## config.mk

```make
export PLATFORM = ihp-sg13g2
export DESIGN_NAME = phase_tap_tracker_flat
export DESIGN_NICKNAME = d
export VERILOG_FILES = /design/src/rtl/phase_tap_tracker_if.sv /design/src/rtl/phase_tap_tracker.sv /design/src/flat_wrapper.sv
export SDC_FILE = /design/constraint.sdc
export NUM_CORES = 1
export LEC_CHECK = 0
export CAP_MARGIN = 20
export CORE_MARGIN = 20
export CORE_UTILIZATION = 46
export CTS_CLUSTER_DIAMETER = 50
export CTS_CLUSTER_SIZE = 4
export DETAILED_ROUTE_END_ITERATION = 10
export DONT_BUFFER_PORTS = 1
export PLACE_DENSITY = 0.71
export SLEW_MARGIN = 20
export SYNTH_ARGS = -nofsm -noshare
export SYNTH_HDL_FRONTEND = slang
export SYNTH_SLANG_ARGS = --single-unit
```

## constraint.sdc

```tcl
create_clock -name eclk -period 2.65 [get_ports eclk]
set_input_delay 0.795 -clock eclk [delete_from_list [all_inputs] [get_ports eclk]]
set_output_delay 0.795 -clock eclk [all_outputs]
set_load 0.02 [all_outputs]
```

## src/rtl/phase_tap_tracker_if.sv

```systemverilog
`timescale 1ns/1ps
// Sample, enable and button inputs of the phi0 tap tracker together with its tap and status outputs.
interface phase_tap_tracker_if #(
  parameter int TAP_W  = 8,
  parameter int DIFF_W = 16
);
  logic                     enable;
  logic signed [DIFF_W-1:0] diff;
  logic                     diff_valid;
  logic                     man_inc;
  logic                     man_dec;
  logic [TAP_W-1:0]         tap;
  logic                     locked;
  logic                     tap_changed;
  logic                     at_limit;

  modport master (
    output enable, diff, diff_valid, man_inc, man_dec,
    input  tap, locked, tap_changed, at_limit
  );

  modport slave (
    input  enable, diff, diff_valid, man_inc, man_dec,
    output tap, locked, tap_changed, at_limit
  );
endinterface

```

## src/rtl/phase_tap_tracker.sv

```systemverilog
`timescale 1ns/1ps
// Closed-loop phi0 tap controller: averages phase-difference samples and steps the delay-line tap.
// New tap lands 2 cycles after the last averaged sample (1 cycle after a button); no backpressure.
module phase_tap_tracker #(
  parameter int TAP_W          = 8,
  parameter int TAP_INITIAL    = 19,
  parameter int TAP_MIN        = 0,
  parameter int TAP_MAX        = 255,
  parameter int DIFF_W         = 16,
  parameter int TARGET         = 0,
  parameter int DEADBAND       = 1,
  parameter int COARSE         = 8,
  parameter int COARSE_STEP    = 4,
  parameter int AVG_LOG2       = 2,
  parameter int SETTLE_SAMPLES = 2,
  parameter int LOCK_COUNT     = 4
) (
  input logic                eclk,
  input logic                ereset_n,
  phase_tap_tracker_if.slave io
);
  localparam int ACC_W = DIFF_W + AVG_LOG2;
  localparam int ERR_W = DIFF_W + 1;
  localparam int TW    = TAP_W + 2;
  localparam int CNT_W = AVG_LOG2 + 1;
  localparam int NSAMP = 1 << AVG_LOG2;
  localparam int SET_W = (SETTLE_SAMPLES > 0) ? $clog2(SETTLE_SAMPLES + 1) : 1;
  localparam int LCK_W = $clog2(LOCK_COUNT + 1);

  typedef enum logic [1:0] {IDLE, ACCUM, EVAL, SETTLE} state_t;

  state_t                   state;
  logic signed [ACC_W-1:0]  acc;
  logic [CNT_W-1:0]         cnt;
  logic [SET_W-1:0]         set_cnt;
  logic [LCK_W-1:0]         lock_cnt;
  logic [TAP_W-1:0]         tap_q;
  logic                     locked_q;
  logic                     changed_q;
  logic                     limit_q;

  logic signed [ERR_W-1:0]  err;
  logic signed [ERR_W-1:0]  err_abs;
  logic                     in_band;
  logic signed [TW-1:0]     step;
  logic signed [TW-1:0]     tap_s;
  logic [TAP_W-1:0]         auto_val;
  logic                     auto_lim;
  logic [TAP_W-1:0]         man_val;
  logic                     man_lim;
  logic                     man_req;
  logic                     man_chg;
  logic [LCK_W-1:0]         lock_nxt;

  // Tap arithmetic runs two bits wider and signed so clamping never sees a wrapped value.
  function automatic void clamp_tap(input logic signed [TW-1:0] v,
                                    output logic [TAP_W-1:0] val, output logic lim);
    if (v > TW'(TAP_MAX)) begin
      val = TAP_W'(TAP_MAX);
      lim = 1'b1;
    end else if (v < TW'(TAP_MIN)) begin
      val = TAP_W'(TAP_MIN);
      lim = 1'b1;
    end else begin
      val = v[TAP_W-1:0];
      lim = 1'b0;
    end
  endfunction

  always_comb begin
    err      = ERR_W'(acc >>> AVG_LOG2) - ERR_W'(TARGET);
    err_abs  = err[ERR_W-1] ? -err : err;
    in_band  = (err_abs <= ERR_W'(DEADBAND));
    step     = (err_abs > ERR_W'(COARSE)) ? TW'(COARSE_STEP) : TW'(1);
    tap_s    = $signed({2'b00, tap_q});
    clamp_tap(err[ERR_W-1] ? tap_s + step : tap_s - step, auto_val, auto_lim);
    clamp_tap(io.man_inc ? tap_s + TW'(1) : tap_s - TW'(1), man_val, man_lim);
    man_req  = io.man_inc ^ io.man_dec;
    man_chg  = man_req && (man_val != tap_q);
    lock_nxt = (lock_cnt == LCK_W'(LOCK_COUNT)) ? lock_cnt : lock_cnt + 1'b1;
  end

  always_ff @(posedge eclk or negedge ereset_n) begin
    if (!ereset_n) begin
      state     <= IDLE;
      acc       <= '0;
      cnt       <= '0;
      set_cnt   <= '0;
      lock_cnt  <= '0;
      tap_q     <= TAP_W'(TAP_INITIAL);
      locked_q  <= 1'b0;
      changed_q <= 1'b0;
      limit_q   <= 1'b0;
    end else begin
      changed_q <= 1'b0;
      if (man_chg) begin
        tap_q     <= man_val;
        limit_q   <= man_lim;
        changed_q <= 1'b1;
        locked_q  <= 1'b0;
        lock_cnt  <= '0;
        acc       <= '0;
        cnt       <= '0;
        set_cnt   <= '0;
        state     <= io.enable ? SETTLE : IDLE;
      end else begin
        if (man_req) limit_q <= man_lim;
        unique case (state)
          IDLE: begin
            acc <= '0;
            cnt <= '0;
            if (io.enable) state <= ACCUM;
          end
          ACCUM: begin
            if (!io.enable) begin
              acc      <= '0;
              cnt      <= '0;
              locked_q <= 1'b0;
              lock_cnt <= '0;
              state    <= IDLE;
            end else if (io.diff_valid) begin
              acc <= acc + ACC_W'(io.diff);
              cnt <= cnt + 1'b1;
              if (cnt == CNT_W'(NSAMP - 1)) state <= EVAL;
            end
          end
          EVAL: begin
            acc     <= '0;
            cnt     <= '0;
            set_cnt <= '0;
            state   <= ACCUM;
            // A no-op button press in this cycle still pre-empts the automatic step.
            if (!man_req) begin
              if (in_band) begin
                lock_cnt <= lock_nxt;
                locked_q <= (lock_nxt == LCK_W'(LOCK_COUNT));
              end else begin
                lock_cnt <= '0;
                locked_q <= 1'b0;
                limit_q  <= auto_lim;
                if (auto_val != tap_q) begin
                  tap_q     <= auto_val;
                  changed_q <= 1'b1;
                  state     <= SETTLE;
                end
              end
            end
          end
          SETTLE: begin
            if (!io.enable) begin
              locked_q <= 1'b0;
              lock_cnt <= '0;
              state    <= IDLE;
            end else if (SETTLE_SAMPLES == 0) begin
              state <= ACCUM;
            end else if (io.diff_valid) begin
              set_cnt <= set_cnt + 1'b1;
              if (set_cnt == SET_W'(SETTLE_SAMPLES - 1)) state <= ACCUM;
            end
          end
        endcase
      end
    end
  end

  assign io.tap         = tap_q;
  assign io.locked      = locked_q;
  assign io.tap_changed = changed_q;
  assign io.at_limit    = limit_q;
endmodule

```

## src/flat_wrapper.sv

```systemverilog
// flat-port wrapper written by rule: the top's interface ports become plain ports
module phase_tap_tracker_flat 
#(
  parameter int TAP_W          = 8,
  parameter int TAP_INITIAL    = 19,
  parameter int TAP_MIN        = 0,
  parameter int TAP_MAX        = 255,
  parameter int DIFF_W         = 16,
  parameter int TARGET         = 0,
  parameter int DEADBAND       = 1,
  parameter int COARSE         = 8,
  parameter int COARSE_STEP    = 4,
  parameter int AVG_LOG2       = 2,
  parameter int SETTLE_SAMPLES = 2,
  parameter int LOCK_COUNT     = 4
)
  (eclk, ereset_n, io_enable, io_diff, io_diff_valid, io_man_inc, io_man_dec, io_tap, io_locked, io_tap_changed, io_at_limit);
  phase_tap_tracker_if #(.TAP_W(TAP_W), .DIFF_W(DIFF_W)) io_i ();
  input logic eclk;
  input logic ereset_n;
  input wire logic [$bits(io_i.enable)-1:0] io_enable;
  input wire logic [$bits(io_i.diff)-1:0] io_diff;
  input wire logic [$bits(io_i.diff_valid)-1:0] io_diff_valid;
  input wire logic [$bits(io_i.man_inc)-1:0] io_man_inc;
  input wire logic [$bits(io_i.man_dec)-1:0] io_man_dec;
  output wire logic [$bits(io_i.tap)-1:0] io_tap;
  output wire logic [$bits(io_i.locked)-1:0] io_locked;
  output wire logic [$bits(io_i.tap_changed)-1:0] io_tap_changed;
  output wire logic [$bits(io_i.at_limit)-1:0] io_at_limit;
  assign io_i.enable = io_enable;
  assign io_i.diff = io_diff;
  assign io_i.diff_valid = io_diff_valid;
  assign io_i.man_inc = io_man_inc;
  assign io_i.man_dec = io_man_dec;
  assign io_tap = io_i.tap;
  assign io_locked = io_i.locked;
  assign io_tap_changed = io_i.tap_changed;
  assign io_at_limit = io_i.at_limit;
  phase_tap_tracker #(.TAP_W(TAP_W), .TAP_INITIAL(TAP_INITIAL), .TAP_MIN(TAP_MIN), .TAP_MAX(TAP_MAX), .DIFF_W(DIFF_W), .TARGET(TARGET), .DEADBAND(DEADBAND), .COARSE(COARSE), .COARSE_STEP(COARSE_STEP), .AVG_LOG2(AVG_LOG2), .SETTLE_SAMPLES(SETTLE_SAMPLES), .LOCK_COUNT(LOCK_COUNT)) u_core (.eclk(eclk), .ereset_n(ereset_n), .io(io_i));
endmodule
```

## ihp-sg13g2_excerpts/config.mk

```make
# Excerpt of ihp-sg13g2/config.mk
# The design's config.mk overrides what is set with ?=.
export DONT_USE_CELLS += \
sg13g2_lgcp_1 \
sg13g2_sighold \
sg13g2_slgcp_1 \
sg13g2_dfrbp_2
export IO_PLACER_V ?= Metal2
export IO_PLACER_H ?= Metal3
export MIN_ROUTING_LAYER    ?= Metal2
export MAX_ROUTING_LAYER    ?= Metal5
```

## ihp-sg13g2_excerpts/tech.lef

```lef
# Excerpt of ihp-sg13g2/lef/sg13g2_tech.lef
LAYER Metal2
  TYPE ROUTING ;
  DIRECTION VERTICAL ;
  PITCH 0.48 ;
  WIDTH 0.20 ;
END Metal2
LAYER Metal3
  TYPE ROUTING ;
  DIRECTION HORIZONTAL ;
  PITCH 0.42 ;
  WIDTH 0.20 ;
END Metal3
LAYER Metal4
  TYPE ROUTING ;
  DIRECTION VERTICAL ;
  PITCH 0.48 ;
  WIDTH 0.20 ;
END Metal4
LAYER Metal5
  TYPE ROUTING ;
  DIRECTION HORIZONTAL ;
  PITCH 0.42 ;
  WIDTH 0.20 ;
END Metal5
# Excerpt of ihp-sg13g2/lef/sg13g2_stdcell.lef
SITE CoreSite
  CLASS CORE ;
  SIZE 0.48 BY 3.78 ;
END CoreSite
```

## ihp-sg13g2_excerpts/setRC.tcl

```tcl
# Excerpt of ihp-sg13g2/setRC.tcl
# Resistance in kohm and capacitance in pF, per um of wire. Final timing uses extracted values instead.
set_layer_rc -layer Metal2 -resistance 2.53519E-03 -capacitance 1.69121E-04
set_layer_rc -layer Metal3 -resistance 1.54329E-03 -capacitance 1.82832E-04
set_layer_rc -layer Metal4 -resistance 6.31424E-04 -capacitance 1.66454E-04
set_layer_rc -layer Metal5 -resistance 6.84051E-04 -capacitance 8.57431E-05
set_wire_rc -signal -resistance 2.07259E-03 -capacitance 1.73072E-04
set_wire_rc -clock -resistance 2.48603E-03 -capacitance 1.44812E-04
```

## ihp-sg13g2_excerpts/cells.lib

```liberty
/* Parts of the Liberty data used for synthesis and timing (excerpt, values as in the source).
   Cells: for some kinds of gate, the type with the most total area after synthesis of run 1. It
   also covers part of the worst setup path after synthesis of run 1. Delay tables are given for
   some arcs of that path, cut to the rows and columns near its slews and loads. Where several
   tables fit an arc's edges, the slowest sets its delay; tables that set no delay on this path are
   left out. Other cells, attributes and tables are omitted. */
/* ihp-sg13g2/lib/sg13g2_stdcell_typ_1p20V_25C.lib */
library (sg13g2_stdcell_typ_1p20V_25C) {
  delay_model : table_lookup;
  capacitive_load_unit (1,pf);
  leakage_power_unit : "1pW";
  time_unit : "1ns";
  voltage_unit : "1V";
  input_threshold_pct_fall : 50;
  input_threshold_pct_rise : 50;
  nom_temperature : 25;
  nom_voltage : 1.2;
  output_threshold_pct_fall : 50;
  output_threshold_pct_rise : 50;
  slew_lower_threshold_pct_fall : 20;
  slew_lower_threshold_pct_rise : 20;
  slew_upper_threshold_pct_fall : 80;
  slew_upper_threshold_pct_rise : 80;
  operating_conditions (sg13g2_stdcell_typ_1p20V_25C) {
    process : 1;
    temperature : 25;
    voltage : 1.2;
  }
  lu_table_template (TIMING_DELAY_7x7ds1) {
    variable_1 : input_net_transition;
    variable_2 : total_output_net_capacitance;
  }
  cell (sg13g2_a21oi_1) {
    area : 9.072;
    cell_leakage_power : 114.477;
    pin (Y) {
      direction : "output";
      function : "!((A1*A2)+B1)";
    }
    pin (A1) {
      direction : "input";
      capacitance : 0.00301392;
    }
    pin (A2) {
      direction : "input";
      capacitance : 0.00304949;
    }
    pin (B1) {
      direction : "input";
      capacitance : 0.00287829;
    }
  }
  cell (sg13g2_a22oi_1) {
    area : 10.8486;
    pin (Y) {
      direction : "output";
      function : "!((A1*A2)+(B1*B2))";
      timing () {
        related_pin : "A1";
        timing_sense : negative_unate;
        timing_type : combinational;
        when : "(A2 * B1)";
        cell_fall (TIMING_DELAY_7x7ds1) {
          index_1 ("0.0186, 0.0966");
          index_2 ("0.001, 0.0234, 0.039");
          values ( \
            "0.0444888, 0.13967, 0.203851", \
            "0.0760862, 0.181709, 0.246306" \
          );
        }
      }
    }
    pin (A1) {
      direction : "input";
      capacitance : 0.00310361;
    }
    pin (A2) {
      direction : "input";
      capacitance : 0.00309569;
    }
    pin (B1) {
      direction : "input";
      capacitance : 0.00303787;
    }
    pin (B2) {
      direction : "input";
      capacitance : 0.00301539;
    }
  }
  cell (sg13g2_buf_8) {
    area : 23.5872;
    pin (X) {
      direction : "output";
      function : "A";
      timing () {
        related_pin : "A";
        timing_sense : positive_unate;
        timing_type : combinational;
        cell_rise (TIMING_DELAY_7x7ds1) {
          index_1 ("0.0186, 0.0966");
          index_2 ("0.001, 0.1872");
          values ( \
            "0.0558704, 0.128711", \
            "0.0936785, 0.167695" \
          );
        }
      }
    }
    pin (A) {
      direction : "input";
      capacitance : 0.00856578;
    }
  }
  cell (sg13g2_dfrbpq_1) {
    area : 48.9888;
    cell_leakage_power : 510.516;
    pin (Q) {
      direction : "output";
      function : "IQ";
    }
    pin (CLK) {
      direction : "input";
      capacitance : 0.00276968;
    }
    pin (D) {
      direction : "input";
      capacitance : 0.00141962;
    }
    pin (RESET_B) {
      direction : "input";
      capacitance : 0.00508666;
    }
    ff (IQ,IQN) {
      clear : "RESET_B'";
      clocked_on : "CLK";
      next_state : "D";
    }
  }
  cell (sg13g2_mux2_1) {
    area : 18.144;
    pin (X) {
      direction : "output";
      function : "(!S*A0)+(S*A1)";
      timing () {
        related_pin : "S";
        timing_sense : negative_unate;
        timing_type : combinational;
        when : "(A0 * !A1)";
        cell_fall (TIMING_DELAY_7x7ds1) {
          index_1 ("0.174, 0.3294, 0.6408");
          index_2 ("0.001, 0.0234");
          values ( \
            "0.193266, 0.259153", \
            "0.223782, 0.289763", \
            "0.268417, 0.334422" \
          );
        }
      }
    }
    pin (A0) {
      direction : "input";
      capacitance : 0.00278055;
    }
    pin (A1) {
      direction : "input";
      capacitance : 0.00288461;
    }
    pin (S) {
      direction : "input";
      capacitance : 0.00505031;
    }
  }
  cell (sg13g2_nand2_1) {
    area : 7.2576;
    cell_leakage_power : 81.2456;
    pin (Y) {
      direction : "output";
      function : "!(A*B)";
    }
    pin (A) {
      direction : "input";
      capacitance : 0.00288593;
    }
    pin (B) {
      direction : "input";
      capacitance : 0.00297812;
    }
  }
  cell (sg13g2_nor2_1) {
    area : 7.2576;
    cell_leakage_power : 82.9235;
    pin (Y) {
      direction : "output";
      function : "!(A+B)";
    }
    pin (A) {
      direction : "input";
      capacitance : 0.00304068;
    }
    pin (B) {
      direction : "input";
      capacitance : 0.00291906;
    }
  }
  cell (sg13g2_nor3_2) {
    area : 16.3296;
    pin (Y) {
      direction : "output";
      function : "!(A+B+C)";
      timing () {
        related_pin : "C";
        timing_sense : negative_unate;
        timing_type : combinational;
        cell_rise (TIMING_DELAY_7x7ds1) {
          index_1 ("0.0186, 0.0966");
          index_2 ("0.001, 0.0468");
          values ( \
            "0.0462979, 0.253526", \
            "0.0695274, 0.282839" \
          );
        }
      }
    }
    pin (A) {
      direction : "input";
      capacitance : 0.00575969;
    }
    pin (B) {
      direction : "input";
      capacitance : 0.0057518;
    }
    pin (C) {
      direction : "input";
      capacitance : 0.00557185;
    }
  }
  cell (sg13g2_o21ai_1) {
    area : 9.072;
    cell_leakage_power : 126.64;
    pin (Y) {
      direction : "output";
      function : "!((A1+A2)*B1)";
      timing () {
        related_pin : "A2";
        timing_sense : negative_unate;
        timing_type : combinational;
        cell_fall (TIMING_DELAY_7x7ds1) {
          index_1 ("0.0186, 0.0966, 0.174");
          index_2 ("0.001, 0.0234");
          values ( \
            "0.0393224, 0.133673", \
            "0.0625656, 0.168741", \
            "0.0752713, 0.197652" \
          );
        }
      }
    }
    pin (A1) {
      direction : "input";
      capacitance : 0.00337155;
    }
    pin (A2) {
      direction : "input";
      capacitance : 0.0033406;
    }
    pin (B1) {
      direction : "input";
      capacitance : 0.00320963;
    }
  }
}
```

# == Word-level counts from Yosys, hierarchy flattened ==
# Index checks and enable logic that the tools add are counted.
# word_totals
regBits,39
input_bits,22
output_inout_bits,11
wordCells,122
# op_classes
addsub,9
n_lt_le_gt_ge,6
eq_ne,20
n_mux,63
bitwise,1
reduce_logical,14
# op_table
cell,n
$mux W8,9
$mux W18,3
$pmux W18 S2,1
$mux W2,15
$mux W3,9
$gt A10 B9 Y1 const B,2
$lt A10 B1 Y1 const B,2
$mux W10,2
$add A18 B16 Y18,1
$mux W1,18
$gt A17 B5 Y1 const B,1
$le A17 B2 Y1 const B,1
$mux W17,1
$neg A16 Y17,1
$ne A8 B8 Y1,2
$ne A3 B2 Y1 const B,4
$pmux W3 S2,2
$add A9 B10 Y10,1
$sub A9 B10 Y10,1
$add A8 B1 Y9 const B,1
$reduce_bool A3 Y1,3
$sub A8 B1 Y9 const B,1
$ne A4 B2 Y1 const B,2
$ne A4 B3 Y1 const B,2
20 further kinds,28

# == Longest topological paths before layout ==
# Gate-level depths: netlist of run 1.
# depth
ltp_word,15
depth_mapped,14
mapped_depth_nobuf,11

# == Worst setup path before layout of run 1 ==
# Ideal clock, no wire load.
# synth_path
path_type,input-to-reg
from,in io_diff[0]
to,reg u_core.acc[17]
setup_ps,126
t_arrival_ps,2237
required_ps,2524
slack_ps,287
cell_stages,12
path_buffers,1
cell_sequence,and2_2 buf_8 o21ai_1 a21o_1 nand3b_1 a22oi_1 nor3_1 o21ai_1 a221oi_1 mux2_1 xor2_1 nor3_2
# synth_via
elab_chain_cells,5
# synth_rtl
item,line,rtl
"start, declared",flat_wrapper.sv:22,input wire logic [$bits(io_i.diff)-1:0] io_diff;
$add A18 B16 Y18,phase_tap_tracker.sv:122,acc <= acc + ACC_W'(io.diff);
$mux W18,phase_tap_tracker.sv:121,end else if (io.diff_valid) begin
$mux W18,phase_tap_tracker.sv:115,if (!io.enable) begin
$pmux W18 S2,phase_tap_tracker.sv:108,unique case (state)
$mux W18,phase_tap_tracker.sv:96,if (man_chg) begin
"end signal, assigned",phase_tap_tracker.sv:122,
"end, declared",phase_tap_tracker.sv:33,logic signed [ACC_W-1:0] acc;
# No other way between the ends. The select of a mux whose other input is x is not followed.
# A chain may end at the register's enable or synchronous reset.

# == Worst setup path after layout of run 1 ==
# Same ends and word-level chain as after synthesis.

# == Cells and area after synthesis of run 1, for the excerpt's cell types ==
# synth_cell_usage
lib_cell,n,area_um2
dfrbpq_1,39,1910.6
o21ai_1,66,598.8
nand2_1,54,391.9
nor2_1,51,370.1
a21oi_1,35,317.5
buf_8,7,165.1
a22oi_1,14,151.9
mux2_1,3,54.4
nor3_2,1,16.3
types not in the excerpt (29),227,2460.3
total,497,6437.0

# == Cell delays on the worst setup path before layout of run 1 ==
# Ideal clock, no wire load.
# synth_path_start
path_type,input-to-reg
port_arrival_ns,0.7950
# synth_arcs
lib_cell,pins,edge_in_out,input_transition_ns,fanout,load_pF,arc_delay_ns,t_out_ns
and2_2,A -> X,rise -> rise,0.0000,1,0.0087,0.0865,0.8815
buf_8,A -> X,rise -> rise,0.0372,5,0.0180,0.0716,0.9530
o21ai_1,A2 -> Y,rise -> fall,0.0234,3,0.0111,0.0835,1.0366
a21o_1,A1 -> X,fall -> fall,0.0883,2,0.0058,0.1324,1.1690
nand3b_1,B -> Y,fall -> rise,0.0359,3,0.0090,0.0594,1.2284
a22oi_1,A1 -> Y,rise -> fall,0.0662,3,0.0094,0.1018,1.3302
nor3_1,B -> Y,fall -> rise,0.0913,2,0.0065,0.1446,1.4749
o21ai_1,A2 -> Y,rise -> fall,0.1255,3,0.0111,0.1178,1.5927
a221oi_1,A1 -> Y,fall -> rise,0.0859,3,0.0153,0.2605,1.8532
mux2_1,S -> X,rise -> fall,0.2578,1,0.0050,0.2216,2.0748
xor2_1,B -> X,fall -> fall,0.0415,1,0.0054,0.1022,2.1770
nor3_2,C -> Y,fall -> rise,0.0575,1,0.0014,0.0598,2.2368
# synth_capture
t_arrival_ns,2.2368
required_ns,2.5238
slack_ns,0.2870

==> metrics.txt, run 1 <==
critical path required time=~2.8 ns; Via Count=3,363; CP Class=in2reg; gr usage total=0.0684; DR iter-0 viols=180; clk_skew=0.00851 ns; static leakage=468 nW; area occupied by multi-input gates=0.00385 mm2; Max Cap Viol=0; fin util=0.462; Post-CTS Repair Setup Buffers=0; share of layout cells above drive strength 1=0.0574; TritonCTS Buffers=9; most common cell after layout, fill and taps aside=o21ai_1; via/cell ratio=a little under 7; worst slew pin tran=0.370 ns; H-tree lvl count=3; # diodes=0; Clock Path Buffers=2; crit end category=register; root buf cell=buf_4; dpl cells=478; Max Freq=between 400 and 500 MHz; Final Non-Filler Cells=488; Die Footprint=0.0251 mm2; busiest metal layer after global routing=Metal2; setup ws final=roughly 0.35 ns; commonest cells after routing, fill and taps aside=66 x o21ai_1, 54 x nand2_1, 51 x nor2_1; dpl cell area=0.00604 mm2; Die X=between 150 and 200 um; HP Class=reg2reg; RR Endpoint=u_core.acc[11]$_DFFE_PN0P_; Hold Path Origin=u_core.cnt[1]$_DFFE_PN0P_; clock insertion delay at the later pin of the skew report=0.23 ns; grt Metal3 use=0.106; Syn Std Cell Area=0.00644 mm2; Data arrival, critical path=2.40 ns; global routing usage on Metal2=0.174; register area share after synthesis=0.297; port bufs=0; relative slew slack=0.852; maximum vdd drop=3660 uV; hold path depth=1; Fillers=~840; detailed placement HPWL=9.09 mm; Synth top area share=0.297; TritonRoute pass-1 iters=4; Seq cells post-synth=39; Hold EP=u_core.cnt[1]$_DFFE_PN0P_; RSZ-0062 raised after global routing=no; grt ovf=0; Worst Path Max Fanout=5; prevailing post-synth register cell=dfrbpq_1; routed len/inst=~25 um; largest net degree at the start of global routing=40; post-synthesis cell type count=38; Total Nets Final=511; Pwr Density=329 mW/mm2; Post-CTS Hold Buffers=0; Tcrit/Tclk final=0.867; n_taps=0; Synth area leaders=dfrbpq_1 30%, o21ai_1 9.3%, nand2_1 6.1%; cells after synthesis=497; critical register-to-register path startpoint=u_core.io.tap[3]$_DFFE_PN0P_; Routed WL=12.0 mm; syn avg cell area=roughly 13 um2; vias in the first global route=3,185; final setup vio count=0; Startpoint Class=input pin; first-pass GRT wire length=19.8 mm; Core Rows=30; post-CTS sizing=0; GR Util Metal4=0.000555; outcome=finished, final reports clean; post-place setup slack=0.141 ns; Setup Total Neg Slack=0 ns; yosys warns=1; post-route ant nets=0; synthesis-to-layout area growth=-4.00%; Final Hold Fails=0; syn nets=519; core area=0.0134 mm2; CTS sink cnt=39; reg2reg path depth=11; Final Wtd Congestion=between 0.4 and 0.5; DRC=0; clock-pin slew on the worst setup and hold paths=0.04 ns; Synth area leader=dfrbpq_1; R2R Setup Slk=about 0.43 ns; initial antenna violation count=0; fin crit period=roughly 2.3 ns; fin. max-slew vios=0; max-fanout violation count=0; Reg area=0.00191 mm2; IO Pins=33; Die Y-Extent=158 um; Final Cell Area=~0.006 mm2; CTS tree=built; total power=~2.0 mW; starting density of the core=0.481; hold_ws=0.297 ns
synthesized netlist by cell type (3+ instances only):
master,instances
o21ai_1,66
nand2_1,54
nor2_1,51
dfrbpq_1,39
a21oi_1,35
inv_1,22
nand3_1,22
a21o_1,16
buf_2,16
and2_1,15
a22oi_1,14
nor3_1,14
buf_1,12
nand2b_1,12
nand4_1,10
xnor2_1,10
a221oi_1,9
nor2b_1,9
xor2_1,9
or2_1,8
buf_8,7
or3_1,7
nand3b_1,6
buf_4,5
a21oi_2,4
nand2_2,4
nor4_2,4
and3_1,3
mux2_1,3
sequential cells by signal, summed over array words and instances (netlist names):
name	flops
u_core.io.tap	8
u_core.io.tap_changed	1
u_core.state	2
u_core.cnt	3
u_core.io.locked	1
u_core.io.at_limit	1
u_core.lock_cnt	3
u_core.acc	18
u_core.set_cnt	2
kinds of logic (layout without fill, tap and decap cells):
logic type      count (synthesis)  after routing  synth area share
xor+xnor                       19             19            0.0428
flops                          39             39             0.297
mux                             4              4            0.0116
compound gates                144            144             0.227
buf+inv                        64             55             0.106
simple gates                  227            227             0.316
how the worst max path moves through the flow:
stage	from	endpoint	slack, ns	cells after the start
global route	u_core.io.tap[3]$_DFFE_PN0P_	u_core.acc[9]$_DFFE_PN0P_	0.20	11
detailed placement	io_diff[0]	u_core.acc[17]$_DFFE_PN0P_	0.14	11
floorplan	io_diff[0]	u_core.acc[17]$_DFFE_PN0P_	0.29	12
global placement	io_diff[0]	u_core.acc[17]$_DFFE_PN0P_	0.19	11
finish	io_diff[0]	u_core.acc[17]$_DFFE_PN0P_	0.35	11
CTS	io_diff[0]	u_core.acc[17]$_DFFE_PN0P_	0.38	11
report_power, final:
group	switching, mW	internal (mW)
logic	0.439	0.277
registers	0.117	0.931
clock network	0.144	0.126
per-layer routing:
metal   up-vias  routed length [um]
Metal4        3                 649
Metal5        -                  38
Metal2     1511                5890
Metal1     1726                   -
Metal3      123                5440
worst max-delay path: stages:
cell,delay [ns]
and2_2,0.11
o21ai_1,0.11
a21o_1,0.14
nand3b_1,0.09
a22oi_1,0.13
nor3_1,0.16
o21ai_1,0.15
a221oi_1,0.30
mux2_1,0.23
xor2_1,0.10
nor3_2,0.06
area by class of cell:
cell class                 count  area share
multi-input combinational    394       0.622
sequential                    39       0.309
timing repair buffer          23      0.0270
clock buffer                   9      0.0211
inverter                      22      0.0194
clock inverter                 1    0.000881
No activity file was read; power rests on OpenSTA's default activity.
==> inputs of run 2 (changes only) <==
ABC_AREA = 1   (was unset)
GPL_ROUTABILITY_DRIVEN = 0   (was unset)
PLACE_DENSITY = 0.72   (was 0.71)
SLEW_MARGIN = unset   (was 20)
==> metrics.txt, run 2 <==
R2R Setup Slk=0.40 ns; clock insertion delay at the later pin of the skew report=about 0.24 ns; RSZ-0062 raised after global routing=no; Core Rows=28; Worst Path Max Fanout=7; IO Pins=33; fraction of power spent switching nets=0.373; fin. max-slew vios=0; HP Class=reg2reg; Metal2 wire length=about 5.5 mm; initial antenna violation count=0; Max Freq=445 MHz; Top reg by flops=u_core.acc; syn nets=approximately 510; setup ws final=0.401 ns; Largest register FFs=18; detailed placement HPWL=roughly 8 mm; gr usage total=0.0628; most common cell after layout, fill and taps aside=nand2_1; post-CTS sizing=0; CP Class=reg2reg; TritonCTS Buffers=9; largest net degree at the start of global routing=40; Clock Path Buffers=2; post-place setup slack=0.259 ns; DRC=0; fin crit period=2.25 ns; Syn Std Cell Area=0.00579 mm2; TritonRoute pass-1 iters=4; clock share of power=0.109; Synth top area share=0.330; Synth area leaders=dfrbpq_1 33%, nand2_1 14%, o21ai_1 7.5%; cells after synthesis=483; Data arrival, critical path=2.35 ns; combinational share of power=0.425; starting density of the core=0.489; # diodes=0; max-fanout violation count=0; prevailing post-synth register cell=dfrbpq_1; core area=roughly 0.012 mm2; Seq cells post-synth=39; Startpoint Class=register; Die X=152 um; final setup vio count=0; Synth area leader=dfrbpq_1; first-pass GRT wire length=17.1 mm; n_taps=0; port bufs=0; Max Cap Viol=0; share of layout cells above drive strength 1=0.0794; Final Hold Fails=0; grt ovf=0; relative slew slack=0.844; synth cell count leaders=109 x nand2_1, 71 x inv_1, 48 x o21ai_1, 39 x dfrbpq_1, 36 x nor2_1; CTS tree=built; maximum vdd drop=4350 uV; Die Footprint=0.0232 mm2; DR iter-0 viols=192; Tcrit/Tclk final=0.849; wire length on Metal3=between 4 and 5 mm; Setup Total Neg Slack=0 ns; Die Y-Extent=152 um; static leakage=396 nW; vias in the first global route=approximately 2,900; internal power=1.54 mW; routed len/inst=21.1 um; Post-CTS Hold Buffers=0; syn avg cell area=between 10 and 15 um2; H-tree lvl count=3; Pwr Density=422 mW/mm2; crit end category=register; outcome=finished, final reports clean; Metal4 WL post-DR=282 um; post-route ant nets=0; most common cell in the synthesized netlist=nand2_1; Routed WL=10.3 mm; root buf cell=buf_4; yosys warns=1; register area share after synthesis=0.330; Total Nets Final=between 500 and 600; commonest cells after routing, fill and taps aside=109 x nand2_1, 72 x inv_1, 48 x o21ai_1; critical path required time=about 2.8 ns; Post-CTS Repair Setup Buffers=0; Reg power frac=0.466; clock-pin slew on the worst setup and hold paths=0.05 ns; synthesis-to-layout area growth=0.439%; Net Switching=914 uW; clk_skew=0.00540 ns; Via Count=just under 3,000; worst slew pin tran=between 0.3 and 0.4 ns; CTS sink cnt=39; post-synthesis cell type count=30; via/cell ratio=6.01; hold_ws=0.308 ns
## run 2: cell types whose count changed after synthesis, sizes merged, moves of 8 or more
cell    before  now
buf         42    9
or2          9    0
and2        16    2
a21oi       39   23
nor2        53   44
o21ai       66   48
inv         22   79
nand2       58  116
a221oi       9    1
nand3       22   35
xnor2       10   21
a21o        16    3
## run 2: final cells by class
class | count | area, um2
flip-flops and latches | 39 | 1910
clock buffers | 9 | 131
repair buffers | 7 | 50.8
clock inverters | 1 | 5.44
multi-input cells | 356 | 3260
inverters | 79 | 459
fillers | 728 | 6020
## run 2: critical path: stages, from the launching register on
cell,delay [ns]
dfrbpq_1,0.18
inv_1,0.09
nand4_1,0.15
nor2_2,0.08
nand2_1,0.07
a21oi_2,0.10
nor2_2,0.09
inv_4,0.04
nor2_2,0.03
nor3_2,0.10
nand3_1,0.34
nand2_2,0.09
nand2_1,0.08
xnor2_1,0.08
nand3_1,0.11
a21oi_2,0.18
inv_4,0.08
buf_1,0.13
o21ai_1,0.09
## run 2: final timing paths
check / cells after the start / to / start
worst min register to register: 2 / u_core.cnt[2]$_DFFE_PN0P_ / u_core.cnt[2]$_DFFE_PN0P_
worst max register to register: 18 / u_core.io.tap[5]$_DFFE_PN0P_ / u_core.acc[6]$_DFFE_PN0P_
max in group asynchronous: 0 / u_core.io.tap[7]$_DFFE_PN0P_ / ereset_n
min in group asynchronous: 0 / u_core.acc[11]$_DFFE_PN0P_ / ereset_n
worst min-delay path: 2 / u_core.cnt[2]$_DFFE_PN0P_ / u_core.cnt[2]$_DFFE_PN0P_
worst max-delay path: 18 / u_core.io.tap[5]$_DFFE_PN0P_ / u_core.acc[6]$_DFFE_PN0P_
## run 2: stage by stage
step / power (mW) / cell area (um2) / util / std cells
5_1_grt: 2.63 / 5810 / 0.491 / 491
2_1_floorplan: 2.03 / 5790 / - / 483
3_3_place_gp: 2.16 / 5680 / 0.480 / 481
3_5_place_dp: 2.19 / 5680 / 0.480 / 481
6_report: 2.45 / 5810 / 0.491 / 491
4_1_cts: 2.47 / 5810 / 0.491 / 491
## run 2: power groups by stage
stage | Clock [mW] | Sequential, mW | Combinational (mW)
2_1_floorplan | 0 | 1.11 | 0.916
3_3_place_gp | 0 | 1.16 | 1.00
3_5_place_dp | 0 | 1.16 | 1.03
4_1_cts | 0.279 | 1.15 | 1.04
5_1_grt | 0.304 | 1.16 | 1.17
6_report | 0.268 | 1.14 | 1.04
## run 2: metal layers
metal,up-vias,global-route usage,part of all wire
Metal1,1591,-,-
Metal5,-,0,0
Metal2,1288,0.157,0.54
Metal4,0,0,0.027
Metal3,70,0.101,0.44
## run 2: cell families (layout without fill, tap and decap cells)
group,after synthesis,in the layout,synth area share
compound gates,84,84,0.140
xor+xnor,28,28,0.0702
buf+inv,88,96,0.107
flops,39,39,0.330
simple gates,244,244,0.352
==> inputs of run 3 (changes only) <==
clock period = 2.3 ns   (was 2.65 ns; I/O delays follow)
==> metrics.txt, run 3 (synthesis gave the netlist of run 2 again) <==
Startpoint Class=register; post-route ant nets=0; Core Rows=28; dpl cells=around 490; IO Pins=33; Reg area=0.00191 mm2; clk_skew=a little over 0.007 ns; maximum vdd drop=4250 uV; worst slew pin tran=approximately 0.35 ns; TritonRoute pass-1 iters=4; critical path's slowest cell=dfrbpq_1; most common cell after layout, fill and taps aside=nand2_1; via/cell ratio=6.03; Max Freq=between 400 and 500 MHz; first-pass GRT wire length=around 17 mm; CTS tree=built; Data arrival, critical path=2.16 ns; final setup vio count=0; Total Nets Final=525; Pwr Density=482 mW/mm2; Fillers=742; commonest cells after routing, fill and taps aside=109 x nand2_1, 72 x inv_1, 48 x o21ai_1; vias in the first global route=2,997; max-fanout violation count=0; Die Y-Extent=between 150 and 200 um; largest net degree at the start of global routing=40; HP Class=reg2reg; starting density of the core=0.489; Die X=between 150 and 200 um; core area=0.0118 mm2; setup ws final=0.229 ns; hold_ws=0.310 ns; Clock Path Buffers=2; Worst Path Max Fanout=6; grt ovf=0; clock-pin slew on the worst setup and hold paths=approximately 0.05 ns; Die Footprint=between 0.02 and 0.025 mm2; initial antenna violation count=0; gr usage total=0.0624; Largest register FFs=18; share of layout cells above drive strength 1=0.0876; worst path cell trace=inv_1, nor4_1, nand3_1, nand2_2, nand2_2, nor2_2, inv_4, nor2_2, nor3_2, nand3_1, buf_4, nand2_2, nand2_1, xnor2_1, nand3_1, a21oi_2, buf_1, nand2_1, o21ai_1; CTS sink cnt=39; Final Non-Filler Cells=~500; fin crit period=2.07 ns; crit end category=register; RSZ-0062 raised after global routing=no; TritonCTS Buffers=9; port bufs=0; relative slew slack=0.862; Max Cap Viol=0; clock insertion delay at the later pin of the skew report=around 0.23 ns; Post-CTS Hold Buffers=0; Via Count=3,025; Final Hold Fails=0; Setup Total Neg Slack=0 ns; # diodes=0; post-place setup slack=-0.0108 ns; n_taps=0; outcome=finished, final reports clean; routed len/inst=about 21 um; H-tree lvl count=3; root buf cell=buf_4; CP Class=reg2reg; area occupied by multi-input gates=0.00327 mm2; detailed placement HPWL=8.09 mm; critical path required time=between 2 and 2.5 ns; DRC=0; static leakage=387 nW; fin. max-slew vios=0; DR iter-0 viols=a little under 200; Routed WL=10.5 mm; Top reg by flops=u_core.acc; Tcrit/Tclk final=0.900; CP max stage delay=between 0.2 and 0.25 ns; synthesis-to-layout area growth=2.32%
-- run 3: final timing paths --
path,startpoint,to,slack [ns],depth (start not counted)
max in group asynchronous,ereset_n,u_core.io.at_limit$_DFF_PN0_,1.70,0
worst max-delay path,u_core.acc[5]$_DFFE_PN0P_,u_core.io.tap[1]$_DFFE_PN1P_,0.23,19
worst min register to register,u_core.cnt[2]$_DFFE_PN0P_,u_core.cnt[2]$_DFFE_PN0P_,0.31,2
worst min-delay path,u_core.cnt[2]$_DFFE_PN0P_,u_core.cnt[2]$_DFFE_PN0P_,0.31,2
worst max register to register,u_core.acc[5]$_DFFE_PN0P_,u_core.io.tap[1]$_DFFE_PN1P_,0.23,19
min in group asynchronous,ereset_n,u_core.acc[14]$_DFFE_PN0P_,0.57,0
-- run 3: metal layers --
metal,vias up,global-route usage,part of all wire,routed length [um]
Metal5,-,0,0.0048,50
Metal4,5,0,0.040,421
Metal3,81,0.103,0.43,4510
Metal2,1329,0.152,0.53,5520
Metal1,1610,-,-,-
-- run 3: repair_timing --
item	4_1_cts	5_1_grt
hold endpoints to repair	0	0
setup buffers	0	5
setup endpoints to repair	0	12
gates resized for setup	0	2
-- run 3: worst max-delay path, delay by kind of cell (launching register included) --
kind | cells | cell delay, ns
AOI/OAI and AO/OA | 2 | 0.16
and+or+nand+nor | 12 | 1.02
DFF | 1 | 0.22
xor gates and xnor gates | 1 | 0.10
buffers and inverters | 4 | 0.43
-- run 3: area by class of cell --
class	instances	share of cell area
Clock inverter	1	0.000919
Timing Repair Buffer	18	0.0248
Sequential cell	39	0.323
Inverter	79	0.0775
Multi-Input combinational cell	356	0.552
Clock buffer	9	0.0221
-- run 3: report_power, final --
| group | internal, mW | switching, mW |
|---|---|---|
| registers | 1.16 | 0.136 |
| clock network | 0.145 | 0.159 |
| logic | 0.487 | 0.769 |
-- run 3: through the flow --
step	cell area [um2]	utilization	power [mW]
final	5920	0.500	2.86
after global routing	5920	0.500	3.05
after CTS	5870	0.496	2.85
after detailed placement	5730	0.484	2.54
after global placement	5730	0.484	2.51
after floorplan	5790	-	2.34
